===== config.mk =====
export PLATFORM = ihp-sg13g2
export DESIGN_NAME = pc_sequencer_flat
export DESIGN_NICKNAME = d
export VERILOG_FILES = /design/src/rtl/pc_sequencer_pkg.sv /design/src/rtl/pc_sequencer_if.sv /design/src/rtl/pc_sequencer_irq_ctrl.sv /design/src/rtl/pc_sequencer.sv /design/src/flat_wrapper.sv
export SDC_FILE = /design/constraint.sdc
export NUM_CORES = 1
export LEC_CHECK = 0
export ABC_AREA = 1
export BUFFER_PORTS_ARGS = -buffer_cell sg13g2_buf_2
export CAP_MARGIN = 0
export CORE_MARGIN = 22
export CORE_UTILIZATION = 40
export DETAILED_ROUTE_END_ITERATION = 8
export GPL_ROUTABILITY_DRIVEN = 0
export PLACE_DENSITY_LB_ADDON = 0.08
export SYNTH_ARGS = -nofsm -noshare
export SYNTH_HDL_FRONTEND = slang
export SYNTH_SLANG_ARGS = --single-unit

===== constraint.sdc =====
create_clock -name clk -period 7.7 [get_ports clk]
set_input_delay 0.77 -clock clk [delete_from_list [all_inputs] [get_ports clk]]
set_output_delay 0.77 -clock clk [all_outputs]
set_load 0.05 [all_outputs]

===== src/rtl/pc_sequencer_pkg.sv =====
// pc_pkg: types and constants shared by the program-counter sequencer files.
//   PC_STATE_W  width of the sequencer state register
//   pc_state_e  state encoding (BOOT, RUN, INT_LOAD)
package pc_pkg;

  localparam int PC_STATE_W = 2;

  typedef enum logic [PC_STATE_W-1:0] {
    PC_BOOT     = 2'd0,
    PC_RUN      = 2'd1,
    PC_INT_LOAD = 2'd2
  } pc_state_e;

endpackage


===== src/rtl/pc_sequencer_if.sv =====
// pc_sequencer_if: fetch-side bus between the core and the PC sequencer.
//   master: core/memory side (drives enables, redirects, irq, vector word)
//   slave : sequencer side (drives pc_out, vector_req, irq_ack, in_isr, epc_out)
interface pc_sequencer_if #(
  parameter int ADDR_W = 32
);
  logic              pc_enable;
  logic              branch_valid;
  logic [ADDR_W-1:0] branch_addr;
  logic              rti_valid;
  logic              irq;
  logic              vector_valid;
  logic [ADDR_W-1:0] vector_data;
  logic [ADDR_W-1:0] pc_out;
  logic              vector_req;
  logic              irq_ack;
  logic              in_isr;
  logic [ADDR_W-1:0] epc_out;

  modport master (
    output pc_enable, branch_valid, branch_addr, rti_valid, irq,
           vector_valid, vector_data,
    input  pc_out, vector_req, irq_ack, in_isr, epc_out
  );

  modport slave (
    input  pc_enable, branch_valid, branch_addr, rti_valid, irq,
           vector_valid, vector_data,
    output pc_out, vector_req, irq_ack, in_isr, epc_out
  );
endinterface


===== src/rtl/pc_sequencer_irq_ctrl.sv =====
// pc_irq_ctrl: single-level interrupt bookkeeping for the PC sequencer.
// Holds the pending latch, the in-ISR flag and the saved return address,
// and decides when an interrupt is accepted or a return is honoured.
//   clk, rst   clock, async active-high reset
//   adv        enabled cycle in RUN (the only cycles that may redirect)
//   irq        level interrupt request
//   rti_valid  return-from-interrupt request
//   target     next sequential/branch PC, saved as EPC on acceptance
//   rti_take   return honoured this cycle (only while in the handler)
//   accept     interrupt accepted this cycle
//   irq_ack    registered one-cycle acceptance pulse
//   in_isr     handler active
//   epc        saved return address
import pc_pkg::*;

module pc_irq_ctrl #(
  parameter int ADDR_W = 32
) (
  input  logic              clk,
  input  logic              rst,
  input  logic              adv,
  input  logic              irq,
  input  logic              rti_valid,
  input  logic [ADDR_W-1:0] target,
  output logic              rti_take,
  output logic              accept,
  output logic              irq_ack,
  output logic              in_isr,
  output logic [ADDR_W-1:0] epc
);

  logic pending;

  // rti needs in_isr and acceptance needs !in_isr, so the two never coincide.
  assign rti_take = adv && rti_valid && in_isr;
  assign accept   = adv && pending && !in_isr;

  always_ff @(posedge clk or posedge rst) begin
    if (rst) begin
      pending <= 1'b0;
      in_isr  <= 1'b0;
      irq_ack <= 1'b0;
      epc     <= '0;
    end else begin
      // A still-high irq on the acceptance edge counts as a fresh request.
      pending <= (pending && !accept) || irq;
      irq_ack <= accept;
      if (accept) begin
        epc    <= target;
        in_isr <= 1'b1;
      end else if (rti_take) begin
        in_isr <= 1'b0;
      end
    end
  end

endmodule


===== src/rtl/pc_sequencer.sv =====
// pc_sequencer: program-counter sequencer for the fetch stage.
// Boots through a reset-vector word, follows branch/call redirects, stalls
// on pc_enable=0 and, when PC_SEQ_IRQ_EN is defined, takes single-level
// interrupts through a vector-word fetch with an internally saved EPC.
//   clk, rst  clock, async active-high reset
//   bus       pc_sequencer_if.slave (enables, redirects, vector handshake,
//             pc_out, irq_ack, in_isr, epc_out)
// Build option: PC_SEQ_IRQ_EN enables the interrupt logic; without it irq
// and rti_valid are ignored and irq_ack/in_isr/epc_out read 0.
//
// state    | meaning
// BOOT     | hold RESET_VEC, wait for the boot target word
// RUN      | sequential fetch, branches, rti, interrupt acceptance
// INT_LOAD | hold INT_VEC, wait for the handler target word
import pc_pkg::*;

module pc_sequencer #(
  parameter int                ADDR_W    = 32,
  parameter logic [ADDR_W-1:0] RESET_VEC = 'h20,
  parameter logic [ADDR_W-1:0] INT_VEC   = '0,
  parameter int                STEP      = 1
) (
  input logic           clk,
  input logic           rst,
  pc_sequencer_if.slave bus
);

  localparam logic [PC_STATE_W-1:0] ST_BOOT     = PC_BOOT;
  localparam logic [PC_STATE_W-1:0] ST_RUN      = PC_RUN;
  localparam logic [PC_STATE_W-1:0] ST_INT_LOAD = PC_INT_LOAD;

  logic [PC_STATE_W-1:0] state;
  logic [ADDR_W-1:0]     pc_q;
  logic [ADDR_W-1:0]     target;
  logic [ADDR_W-1:0]     epc;
  logic                  vector_req_q;
  logic                  adv;
  logic                  vec_done;
  logic                  rti_take;
  logic                  accept;
  logic                  irq_ack;
  logic                  in_isr;

  assign adv      = bus.pc_enable && (state == ST_RUN);
  assign vec_done = bus.pc_enable && bus.vector_valid && (state != ST_RUN);
  assign target   = bus.branch_valid ? bus.branch_addr : pc_q + ADDR_W'(STEP);

`ifdef PC_SEQ_IRQ_EN
  pc_irq_ctrl #(.ADDR_W(ADDR_W)) u_irq_ctrl (
    .clk       (clk),
    .rst       (rst),
    .adv       (adv),
    .irq       (bus.irq),
    .rti_valid (bus.rti_valid),
    .target    (target),
    .rti_take  (rti_take),
    .accept    (accept),
    .irq_ack   (irq_ack),
    .in_isr    (in_isr),
    .epc       (epc)
  );
`else
  logic unused_irq_inputs;
  assign unused_irq_inputs = bus.irq ^ bus.rti_valid;
  assign rti_take = 1'b0;
  assign accept   = 1'b0;
  assign irq_ack  = 1'b0;
  assign in_isr   = 1'b0;
  assign epc      = '0;
`endif

  // vector_req is a flop of its own so it is truly registered, tracking
  // "state != RUN".
  always_ff @(posedge clk or posedge rst) begin
    if (rst) begin
      state        <= ST_BOOT;
      pc_q         <= RESET_VEC;
      vector_req_q <= 1'b1;
    end else begin
      case (state)
        ST_RUN: begin
          if (adv) begin
            if (rti_take) begin
              pc_q <= epc;
            end else if (accept) begin
              pc_q         <= INT_VEC;
              state        <= ST_INT_LOAD;
              vector_req_q <= 1'b1;
            end else begin
              pc_q <= target;
            end
          end
        end
        default: begin
          // BOOT and INT_LOAD share the vector-word handshake.
          if (vec_done) begin
            pc_q         <= bus.vector_data;
            state        <= ST_RUN;
            vector_req_q <= 1'b0;
          end
        end
      endcase
    end
  end

  assign bus.pc_out     = pc_q;
  assign bus.vector_req = vector_req_q;
  assign bus.irq_ack    = irq_ack;
  assign bus.in_isr     = in_isr;
  assign bus.epc_out    = epc;

endmodule

===== src/flat_wrapper.sv =====
// flat-port wrapper written by rule: the top's interface ports become plain ports
module pc_sequencer_flat 
#(
  parameter int                ADDR_W    = 32,
  parameter logic [ADDR_W-1:0] RESET_VEC = 'h20,
  parameter logic [ADDR_W-1:0] INT_VEC   = '0,
  parameter int                STEP      = 1
)
  (clk, rst, bus_pc_enable, bus_branch_valid, bus_branch_addr, bus_rti_valid, bus_irq, bus_vector_valid, bus_vector_data, bus_pc_out, bus_vector_req, bus_irq_ack, bus_in_isr, bus_epc_out);
  pc_sequencer_if #(.ADDR_W(ADDR_W)) bus_i ();
  input logic clk;
  input logic rst;
  input wire logic [$bits(bus_i.pc_enable)-1:0] bus_pc_enable;
  input wire logic [$bits(bus_i.branch_valid)-1:0] bus_branch_valid;
  input wire logic [$bits(bus_i.branch_addr)-1:0] bus_branch_addr;
  input wire logic [$bits(bus_i.rti_valid)-1:0] bus_rti_valid;
  input wire logic [$bits(bus_i.irq)-1:0] bus_irq;
  input wire logic [$bits(bus_i.vector_valid)-1:0] bus_vector_valid;
  input wire logic [$bits(bus_i.vector_data)-1:0] bus_vector_data;
  output wire logic [$bits(bus_i.pc_out)-1:0] bus_pc_out;
  output wire logic [$bits(bus_i.vector_req)-1:0] bus_vector_req;
  output wire logic [$bits(bus_i.irq_ack)-1:0] bus_irq_ack;
  output wire logic [$bits(bus_i.in_isr)-1:0] bus_in_isr;
  output wire logic [$bits(bus_i.epc_out)-1:0] bus_epc_out;
  assign bus_i.pc_enable = bus_pc_enable;
  assign bus_i.branch_valid = bus_branch_valid;
  assign bus_i.branch_addr = bus_branch_addr;
  assign bus_i.rti_valid = bus_rti_valid;
  assign bus_i.irq = bus_irq;
  assign bus_i.vector_valid = bus_vector_valid;
  assign bus_i.vector_data = bus_vector_data;
  assign bus_pc_out = bus_i.pc_out;
  assign bus_vector_req = bus_i.vector_req;
  assign bus_irq_ack = bus_i.irq_ack;
  assign bus_in_isr = bus_i.in_isr;
  assign bus_epc_out = bus_i.epc_out;
  pc_sequencer #(.ADDR_W(ADDR_W), .RESET_VEC(RESET_VEC), .INT_VEC(INT_VEC), .STEP(STEP)) u_core (.clk(clk), .rst(rst), .bus(bus_i));
endmodule

==> results of run 1 <==
-- placed cells by master (no fill, tap or decap), drive strengths merged --
cell	n
a21o	5
a21oi	25
a22oi	18
and2	2
buf	140
dfrbpq	34
inv	51
nand2	35
nand2b	25
nand3	31
nand4	4
nor2	19
nor3	8
o21ai	58
tielo	34
xnor2	3
xor2	1
-- cell usage after synthesis, types with 3 or more instances --
| cell | instances | area, µm² |
|---|---|---|
| xnor2_1 | 3 | 43.5 |
| nor3_2 | 6 | 98.0 |
| a21oi_1 | 24 | 218 |
| a22oi_1 | 18 | 195 |
| o21ai_1 | 58 | 526 |
| nand2_1 | 32 | 232 |
| buf_4 | 3 | 43.5 |
| nor2_1 | 19 | 138 |
| nand2b_1 | 25 | 227 |
| dfrbpq_1 | 34 | 1670 |
| nand2_2 | 3 | 32.7 |
| buf_1 | 46 | 334 |
| nand3_1 | 31 | 281 |
| nand4_1 | 4 | 43.5 |
| a21o_1 | 5 | 63.5 |
| inv_1 | 43 | 234 |
-- logic make-up after synthesis --
kind of cell,synth area share
buf+inv,0.152
other cells,0.00160
compound gates,0.225
xor+xnor,0.0128
flops,0.368
simple gates,0.241
-- worst reg2reg max path: stages, from the launching register on --
cell,delay (ps)
dfrbpq_1,230
nand2_2,90
nor3_2,130
nand4_1,200
nor3_2,210
nand4_1,250
nor3_2,210
nand4_1,260
nor3_2,200
nand4_1,280
nor3_2,190
nand3_1,220
nor3_2,190
xor2_1,150
o21ai_1,70
a21oi_1,80
-- flip-flops by register name, summed over array words and instances (netlist names) --
signal / cells
u_core.bus.pc_out: 32
u_core.bus.vector_req: 1
u_core.state: 1
-- path summary, 6_finish.rpt --
path / slack [ps] / startpoint / to / cells past startpoint
max in group asynchronous: 6180 / rst / u_core.bus.pc_out[23]$_DFFE_PP0P_ / 5
worst min register to register: 290 / u_core.bus.vector_req$_DFFE_PP1P_ / u_core.bus.vector_req$_DFFE_PP1P_ / 2
worst min-delay path: 290 / u_core.bus.vector_req$_DFFE_PP1P_ / u_core.bus.vector_req$_DFFE_PP1P_ / 2
min in group asynchronous: 790 / rst / u_core.bus.pc_out[10]$_DFFE_PP0P_ / 2
worst max register to register: 4610 / u_core.bus.pc_out[0]$_DFFE_PP0P_ / u_core.bus.pc_out[30]$_DFFE_PP0P_ / 15
worst max-delay path: 4610 / u_core.bus.pc_out[0]$_DFFE_PP0P_ / u_core.bus.pc_out[30]$_DFFE_PP0P_ / 15
-- layout make-up --
cell class                      count  area share
Clock inverter                      6     0.00581
Sequential cell                    34       0.296
Multi-Input combinational cell    234       0.385
Timing Repair Buffer              131       0.202
Clock buffer                        9      0.0232
Tie cell                           34      0.0439
Inverter                           45      0.0442
-- power breakdown --
part	switching (mW)	internal [mW]	total, mW
Sequential	0.0127	0.258	0.270
Clock	0.0455	0.0452	0.0909
Combinational	0.0989	0.0438	0.143
-- per-layer routing --
| layer | track usage | vias to the layer above | share of wire |
|---|---|---|---|
| Metal2 | 0.182 | 1125 | 0.52 |
| Metal3 | 0.123 | 36 | 0.46 |
| Metal4 | 0 | 0 | 0.015 |
| Metal1 | - | 1434 | - |
| Metal5 | 0 | - | 0 |
-- per-stage QoR --
step	cell area (µm²)	total power, mW	setup WS, ps	hold WS, ps
finish	5620	0.504	4610	291
global route	5620	0.528	4260	326
CTS	5620	0.507	4610	292
detailed placement	5460	0.416	4640	279
global placement	5460	0.414	4690	273
floorplan	4760	0.376	4960	426
==> flow_metrics.py, run 1 <==
metrics = {
    "status": {
        "status": "finished, final reports clean",
    },
    "yosys": {
        "ys.warnings.count": 1,
        "synth_area_um2": 4530,
        "ys_ff_latch": 34,
        "ys_types": 24,
        "ys.flop_type": "dfrbpq_1",
        "ys_seq_area_frac": 0.368,
        "syn_inst": 366,
        "syn_area_per_cell_um2": 12.4,
    },
    "hold_path": {
        "hold_path.class": "flop to flop",
    },
    "sta": {
        "drv_slew": 0,
        "worst_slew_pin_slew_ps": 265,
        "slew_headroom": 0.894,
        "finalClockSkew_ps": 2.70,
        "rsz0062_at_grt": "false",
        "finalCritPeriodShare": 0.401,
        "drv_fanout": 0,
        "period_minus_slack_ps": 3090,
        "fin_setup_tns_ps": 0,
        "setup_viol": 0,
        "fmax_ghz": 0.324,
        "hold_violations": 0,
    },
    "floorplanning": {
        "initial_core_util": 0.418,
        "ios": 138,
        "die-area_um2": 22600,
        "taps": 0,
        "die_height_um": 150,
        "rows": 27,
        "core_area_um2": 10800,
        "die_w_um": 150,
    },
    "route": {
        "wl_metal4_um": 181,
        "wl_metal3_um": 5670,
        "drt_first_pass_iters": 4,
        "wl_per_cell_um": 24.8,
        "drtAntennaViolNets": 0,
        "route.detailed.drc": 0,
        "routed_wl_um": 12200,
        "drt_iter0_drc": 170,
        "vias": 2595,
        "wl_metal2_um": 6380,
        "avgViaCountPerCell": 5.26,
    },
    "cts": {
        "cts_tree": "done",
        "postCtsSetupRepairBufs": 0,
        "cts-buffers-inserted": 9,
        "cts-hold-fix-buffers": 0,
        "clockRootBuffer": "buf_4",
        "cts_resized": 0,
        "cts_sinks": 34,
        "clk_pin_slew_worst_paths_ps": 40,
        "htreeDepth": 3,
        "clkLatencyLatePin_ps": 220,
        "cts_max_path_buffers": 2,
    },
    "critical_path": {
        "path_cells": "nand2_2 > nor3_2 > nand4_1 > nor3_2 > nand4_1 > nor3_2 > nand4_1 > nor3_2 > nand4_1 > nor3_2 > nand3_1 > nor3_2 > xor2_1 > o21ai_1 > a21oi_1",
        "worst_ep_arrival_time_ps": 3180,
        "worstPathRequired_ps": 7790,
        "crit_slowest_cell": "nand4_1",
        "crit_family": "simple AND/OR/NAND/NOR gates",
        "crit_path_start_kind": "flop",
        "slowest_delay_ps": 280,
        "cp_max_fo": 5,
        "critPathBufInv": 0,
        "worstSetupPathType": "flop to flop",
        "crit_top_cell": "nor3_2",
        "critPathCaptureType": "flop",
    },
    "layout": {
        "layout.nets": 560,
        "area.growth.synth_to_final_pct": 24.3,
        "final_cells": 493,
        "drive_gt1_frac": 0.247,
        "regArea_um2": 1670,
        "multiInputGateArea_um2": 2160,
        "antennaDiodeCount": 0,
        "utilization": 0.519,
        "n_fill_cell": 718,
    },
    "global_route": {
        "antenna_found_initial": 0,
        "grt_use_total": 0.0746,
        "grt_pass1_wl_um": 18500,
        "grt_overflow": 0,
        "grt_pass1_vias": 2805,
        "grt_max_degree": 9,
    },
    "pwr": {
        "peakVddDrop_uv": 1900,
        "p_leak_nw": 340,
        "power_density_nw_per_um2": 89.7,
    },
    "place": {
        "io_buffers": 101,
        "dp_hpwl_um": 10300,
        "place_inst": 478,
    },
    "run": {
        "max-cap-violations": 0,
    },
}
Note: power is estimated with default switching activity, not from simulation.
==> run 2: changes to the inputs <==
==> constraint.sdc (replaced) <==
create_clock -name clk -period 2.53 [get_ports clk]
set_input_delay 0.253 -clock clk [delete_from_list [all_inputs] [get_ports clk]]
set_output_delay 0.253 -clock clk [all_outputs]
set_load 0.05 [all_outputs]
==> flow_metrics.py, run 2 (synthesis results as in run 1) <==
metrics = {
    "status": {
        "status": "finished, final reports clean",
    },
    "place": {
        "dp_hpwl_um": 10400,
        "place_inst": 483,
        "io_buffers": 101,
        "pre_cts_ws_ps": 99.1,
    },
    "layout": {
        "layout.nets": 576,
        "regArea_um2": 1670,
        "final_common_cell": "buf_2",
        "final_cells": 510,
        "area.growth.synth_to_final_pct": 27.3,
        "final_cell_mix": "buf_2, o21ai_1, inv_1",
        "utilization": 0.532,
        "n_fill_cell": 675,
        "largest_reg_flops": 32,
        "drive_gt1_frac": 0.251,
        "antennaDiodeCount": 0,
        "multiInputGateArea_um2": 2160,
    },
    "cts": {
        "cts_resized": 0,
        "cts_tree": "done",
        "cts-hold-fix-buffers": 0,
        "postCtsSetupRepairBufs": 0,
        "clkLatencyLatePin_ps": 230,
        "clk_pin_slew_worst_paths_ps": 40,
        "htreeDepth": 3,
        "cts-buffers-inserted": 9,
        "cts_max_path_buffers": 2,
        "cts_sinks": 34,
        "clockRootBuffer": "buf_4",
    },
    "pwr": {
        "power_density_nw_per_um2": 269,
        "peakVddDrop_uv": 6640,
        "p_leak_nw": 339,
    },
    "floorplanning": {
        "die-area_um2": 22600,
        "rows": 27,
        "die_w_um": 150,
        "initial_core_util": 0.418,
        "die_height_um": 150,
        "ios": 138,
        "core_area_um2": 10800,
        "taps": 0,
    },
    "sta": {
        "finalCritPeriodShare": 0.944,
        "rsz0062_at_grt": "true",
        "setup_slack_ps": 140,
        "period_minus_slack_ps": 2390,
        "setup_viol": 0,
        "worst_slew_pin_slew_ps": 261,
        "fin_setup_tns_ps": 0,
        "drv_slew": 0,
        "fmax_ghz": 0.418,
        "drv_fanout": 0,
        "holdWs_ps": 243,
        "hold_violations": 0,
        "slew_headroom": 0.896,
        "finalClockSkew_ps": 5.59,
    },
    "global_route": {
        "grt_use_total": 0.0752,
        "grt_pass1_wl_um": 18400,
        "grt_overflow": 0,
        "grt_max_degree": 9,
        "antenna_found_initial": 0,
        "grt_pass1_vias": 2759,
    },
    "critical_path": {
        "worst_ep_arrival_time_ps": 2500,
        "cp_max_fo": 5,
        "worstPathRequired_ps": 2640,
        "worstSetupPathType": "flop to flop",
        "crit_path_start_kind": "flop",
        "critPathCaptureType": "flop",
    },
    "run": {
        "max-cap-violations": 0,
    },
    "route": {
        "wl_per_cell_um": 25.0,
        "avgViaCountPerCell": 5.26,
        "wl_metal2_um": 6770,
        "drtAntennaViolNets": 0,
        "wl_metal4_um": 128,
        "route.detailed.drc": 0,
        "drt_iter0_drc": 103,
        "vias": 2682,
        "drt_first_pass_iters": 4,
        "wl_metal3_um": 5840,
        "routed_wl_um": 12700,
    },
    "hold_path": {
        "hold_path.class": "input port to asynchronous set/reset pin",
    },
}
run 2: cell count changes in the layout (fill, tap and decap cells not counted), sizes merged:
cell	previous run	this run
buf	140	157
run 2: critical path: stages (launching register included):
cell and delay (ps):
dfrbpq_2 210, nand2_2 70, nor3_2 100, nand4_1 120, buf_2 110, nor3_2 80
nand4_1 170, nor3_2 110, nand4_1 150, nor3_2 130, nand4_1 170, nor3_2 180
nand3_1 130, buf_4 100, nor3_2 140, nand2_1 80, nand2_1 40, nand3_1 90
nand2_2 50, a21oi_2 40
run 2: worst paths after layout:
check                                                  start                           endpoint  slack [ps]  depth (start not counted)
max                         u_core.bus.pc_out[0]$_DFFE_PP0P_  u_core.bus.pc_out[31]$_DFFE_PP0P_         140                         19
min                                                      rst   u_core.bus.pc_out[2]$_DFFE_PP0P_         240                          2
max reg2reg                 u_core.bus.pc_out[0]$_DFFE_PP0P_  u_core.bus.pc_out[31]$_DFFE_PP0P_         140                         19
min reg2reg                u_core.bus.vector_req$_DFFE_PP1P_  u_core.bus.vector_req$_DFFE_PP1P_         300                          2
max in group asynchronous                                rst  u_core.bus.pc_out[17]$_DFFE_PP0P_        1710                          4
min in group clk                         bus_vector_data[10]  u_core.bus.pc_out[10]$_DFFE_PP0P_         260                          3
run 2: final cells by class:
class	instances	share of cell area
clock inverters	6	0.00567
inverters	45	0.0431
multi-input cells	234	0.376
flip-flops and latches	34	0.290
clock buffers	10	0.0239
tie cells	34	0.0428
repair buffers	147	0.219
run 2: layer usage:
metal,GRT usage,share of wire,vias to the layer above
Metal1,-,-,1463
Metal2,0.186,0.53,1193
Metal3,0.122,0.46,26
Metal4,0,0.010,0
Metal5,0,0,-
run 2: stage by stage:
step / power, mW / instance area [µm²]
final: 1.55 / 5760
after floorplan: 1.15 / 4770
after detailed placement: 1.27 / 5500
after global placement: 1.27 / 5500
after global routing: 1.62 / 5760
after CTS: 1.55 / 5670
run 2: report_power, final:
part	internal (mW)	total, mW	switching (mW)
Sequential	0.787	0.825	0.0378
Clock	0.142	0.285	0.143
Combinational	0.137	0.441	0.304
Total	1.07	1.55	0.485
==> run 3: changes to the inputs <==
--- a/config.mk
+++ b/config.mk
@@ -5,14 +5,17 @@
 export SDC_FILE = /design/constraint.sdc
 export NUM_CORES = 1
 export LEC_CHECK = 0
-export ABC_AREA = 1
+export ABC_AREA = 0
 export BUFFER_PORTS_ARGS = -buffer_cell sg13g2_buf_2
 export CAP_MARGIN = 0
+export CELL_PAD_IN_SITES_DETAIL_PLACEMENT = 0
+export CELL_PAD_IN_SITES_GLOBAL_PLACEMENT = 2
 export CORE_MARGIN = 22
-export CORE_UTILIZATION = 40
+export CORE_UTILIZATION = 25
 export DETAILED_ROUTE_END_ITERATION = 8
 export GPL_ROUTABILITY_DRIVEN = 0
 export PLACE_DENSITY_LB_ADDON = 0.08
 export SYNTH_ARGS = -nofsm -noshare
 export SYNTH_HDL_FRONTEND = slang
 export SYNTH_SLANG_ARGS = --single-unit
+export TNS_END_PERCENT = 1
==> flow_metrics.py, run 3 <==
metrics = {
    "status": {
        "status": "finished, final reports clean",
    },
    "route": {
        "routed_wl_um": 17400,
        "drt_first_pass_iters": 4,
        "wl_per_cell_um": 33.8,
        "drt_iter0_drc": 139,
        "drtAntennaViolNets": 0,
        "vias": 3037,
        "avgViaCountPerCell": 5.89,
        "route.detailed.drc": 0,
    },
    "global_route": {
        "grt_pass1_wl_um": 25600,
        "grtUsagemetal4": 0,
        "grt_use_total": 0.0696,
        "grtUsagemetal3": 0.121,
        "grt_pass1_vias": 3431,
        "gr-max-usage-layer": "Metal2",
        "grtUsagemetal2": 0.161,
        "grt_max_degree": 9,
        "grt_overflow": 0,
        "antenna_found_initial": 0,
    },
    "cts": {
        "cts_resized": 0,
        "cts-hold-fix-buffers": 0,
        "clkLatencyLatePin_ps": 170,
        "cts_tree": "done",
        "clk_pin_slew_worst_paths_ps": 30,
        "htreeDepth": 3,
        "cts_max_path_buffers": 2,
        "cts-buffers-inserted": 9,
        "cts_sinks": 34,
        "clockRootBuffer": "buf_8",
        "postCtsSetupRepairBufs": 0,
    },
    "critical_path": {
        "rr_worst_depth": 5,
        "worstSetupPathType": "flop to flop",
        "crit_slowest_cell": "nand4_1",
        "worst_ep_arrival_time_ps": 1800,
        "r2r_end": "u_core.bus.pc_out[31]$_DFFE_PP0P_",
        "crit_path_start_kind": "flop",
        "slowest_delay_ps": 450,
        "worstPathRequired_ps": 2560,
        "cp_max_fo": 8,
        "reg2reg_from": "u_core.bus.pc_out[9]$_DFFE_PP0P_",
        "crit_top_cell": "nand4_1",
        "critPathCaptureType": "flop",
        "path_cells": "nand4_1 > nor4_1 > nand4_1 > mux2_1 > a221oi_1",
        "rrSetupSlack_ps": 760,
    },
    "sta": {
        "rsz0062_at_grt": "false",
        "slew_headroom": 0.804,
        "fin_setup_tns_ps": 0,
        "worst_slew_pin_slew_ps": 492,
        "fmax_ghz": 0.565,
        "hold_violations": 0,
        "drv_slew": 0,
        "holdWs_ps": 277,
        "finalClockSkew_ps": 3.73,
        "period_minus_slack_ps": 1770,
        "finalCritPeriodShare": 0.699,
        "setup_viol": 0,
        "drv_fanout": 0,
    },
    "pwr": {
        "peakVddDrop_uv": 2020,
        "p_leak_nw": 857,
        "seqPwrFrac": 0.489,
        "totalPowerFinal_mw": 1.73,
        "p_clk_frac": 0.256,
        "switching_share": 0.309,
        "power_density_nw_per_um2": 280,
        "comb_power_share": 0.254,
        "intPower_mw": 1.20,
        "p_switching_mw": 0.535,
    },
    "layout": {
        "area.growth.synth_to_final_pct": 24.4,
        "n_fill_cell": 1400,
        "drive_gt1_frac": 0.219,
        "final_cell_mix": "buf_2, o21ai_1, nand2_1",
        "antennaDiodeCount": 0,
        "multiInputGateArea_um2": 2740,
        "largest_reg_flops": 32,
        "final_common_cell": "buf_2",
        "regArea_um2": 1670,
        "layout.nets": 583,
    },
    "floorplanning": {
        "die_height_um": 185,
        "rows": 37,
        "die_w_um": 185,
        "taps": 0,
        "ios": 138,
        "die-area_um2": 34300,
        "initial_core_util": 0.253,
        "core_area_um2": 19700,
    },
    "place": {
        "io_buffers": 101,
        "dp_hpwl_um": 14300,
    },
    "yosys": {
        "synth_area_um2": 4980,
        "ys_ff_latch": 34,
        "synth_area_leaders": "dfrbpq_1, buf_1, o21ai_1, a221oi_1, nand2_1",
        "syn_area_per_cell_um2": 12.7,
        "ys_seq_area_frac": 0.335,
        "syn_inst": 392,
        "ys.flop_type": "dfrbpq_1",
        "synth_common_cells": "buf_1, o21ai_1, nand2_1",
        "yosysMostFrequentCell": "buf_1",
        "ys_types": 30,
        "synth_top_area_frac": 0.335,
        "ys.warnings.count": 1,
        "yosysTopAreaCell": "dfrbpq_1",
    },
    "hold_path": {
        "hold_path.class": "input port to flop",
        "whs_path_depth": 3,
        "hold_path_end": "u_core.bus.pc_out[4]$_DFFE_PP0P_",
        "hold_start": "bus_vector_data[4]",
    },
    "run": {
        "max-cap-violations": 0,
    },
}
==> run 3: cell count changes in the layout (fill, tap and decap cells not counted), moves of 10 or more <==
cell / change
a221oi_1: +23
buf_4: -10
nand3_1: -12
nand4_1: +12
o21ai_1: -19
buf_1: -13
inv_1: -18
==> run 3: kinds of logic after synthesis <==
logic type / share of synthesized area
AO/OA/AOI/OAI: 0.212
XOR/XNOR: 0.0263
buffers and inverters: 0.113
flip-flops: 0.335
multiplexers: 0.00729
other: 0.00146
AND/OR/NAND/NOR: 0.305
==> run 3: cell type report <==
type,instances,area share
Timing Repair Buffer,134,0.187
Sequential cell,34,0.269
Clock buffer,9,0.0343
Tie cell,34,0.0399
Inverter,25,0.0220
Multi-Input combinational cell,274,0.443
Clock inverter,6,0.00528
==> run 3: how the worst max path moves through the flow <==
stage                                startpoint                                 to  slack, ps  depth (start not counted)
2_1_floorplan  u_core.bus.pc_out[1]$_DFFE_PP0P_  u_core.bus.pc_out[18]$_DFFE_PP0P_       1090                          7
3_3_place_gp   u_core.bus.pc_out[9]$_DFFE_PP0P_  u_core.bus.pc_out[31]$_DFFE_PP0P_        790                          5
3_5_place_dp   u_core.bus.pc_out[9]$_DFFE_PP0P_  u_core.bus.pc_out[31]$_DFFE_PP0P_        790                          5
4_1_cts        u_core.bus.pc_out[9]$_DFFE_PP0P_  u_core.bus.pc_out[31]$_DFFE_PP0P_        760                          5
5_1_grt        u_core.bus.pc_out[9]$_DFFE_PP0P_  u_core.bus.pc_out[31]$_DFFE_PP0P_        610                          5
6_report       u_core.bus.pc_out[9]$_DFFE_PP0P_  u_core.bus.pc_out[31]$_DFFE_PP0P_        760                          5
==> run 3: metal layers <==
| metal | vias to the layer above | wire, µm |
|---|---|---|
| Metal3 | 20 | 8610 |
| Metal1 | 1605 | - |
| Metal5 | - | 0 |
| Metal2 | 1412 | 8780 |
| Metal4 | 0 | 46 |
==> run 3: stage by stage <==
step	worst slack [ps]	utilization	cells	cell area (µm²)
after floorplan	1090	-	425	5210
after global placement	791	0.302	501	5950
after detailed placement	785	0.302	501	5950
after CTS	762	0.315	516	6190
after global routing	612	0.315	516	6190
final	761	0.315	516	6190
==> run 3: worst max-delay path: cells and delay by family, from the launching register on <==
kind	cells	cell delay, ps
simple gates	3	1120
flops	1	250
mux	1	180
compound gates	1	90
==> run 3: power by group through the flow <==
stage	sequential, mW	clock (mW)	combinational, mW
after global routing	0.858	0.474	0.478
after global placement	0.853	0	0.442
after detailed placement	0.854	0	0.441
after CTS	0.849	0.453	0.442
final	0.848	0.444	0.440
after floorplan	0.947	0	0.204
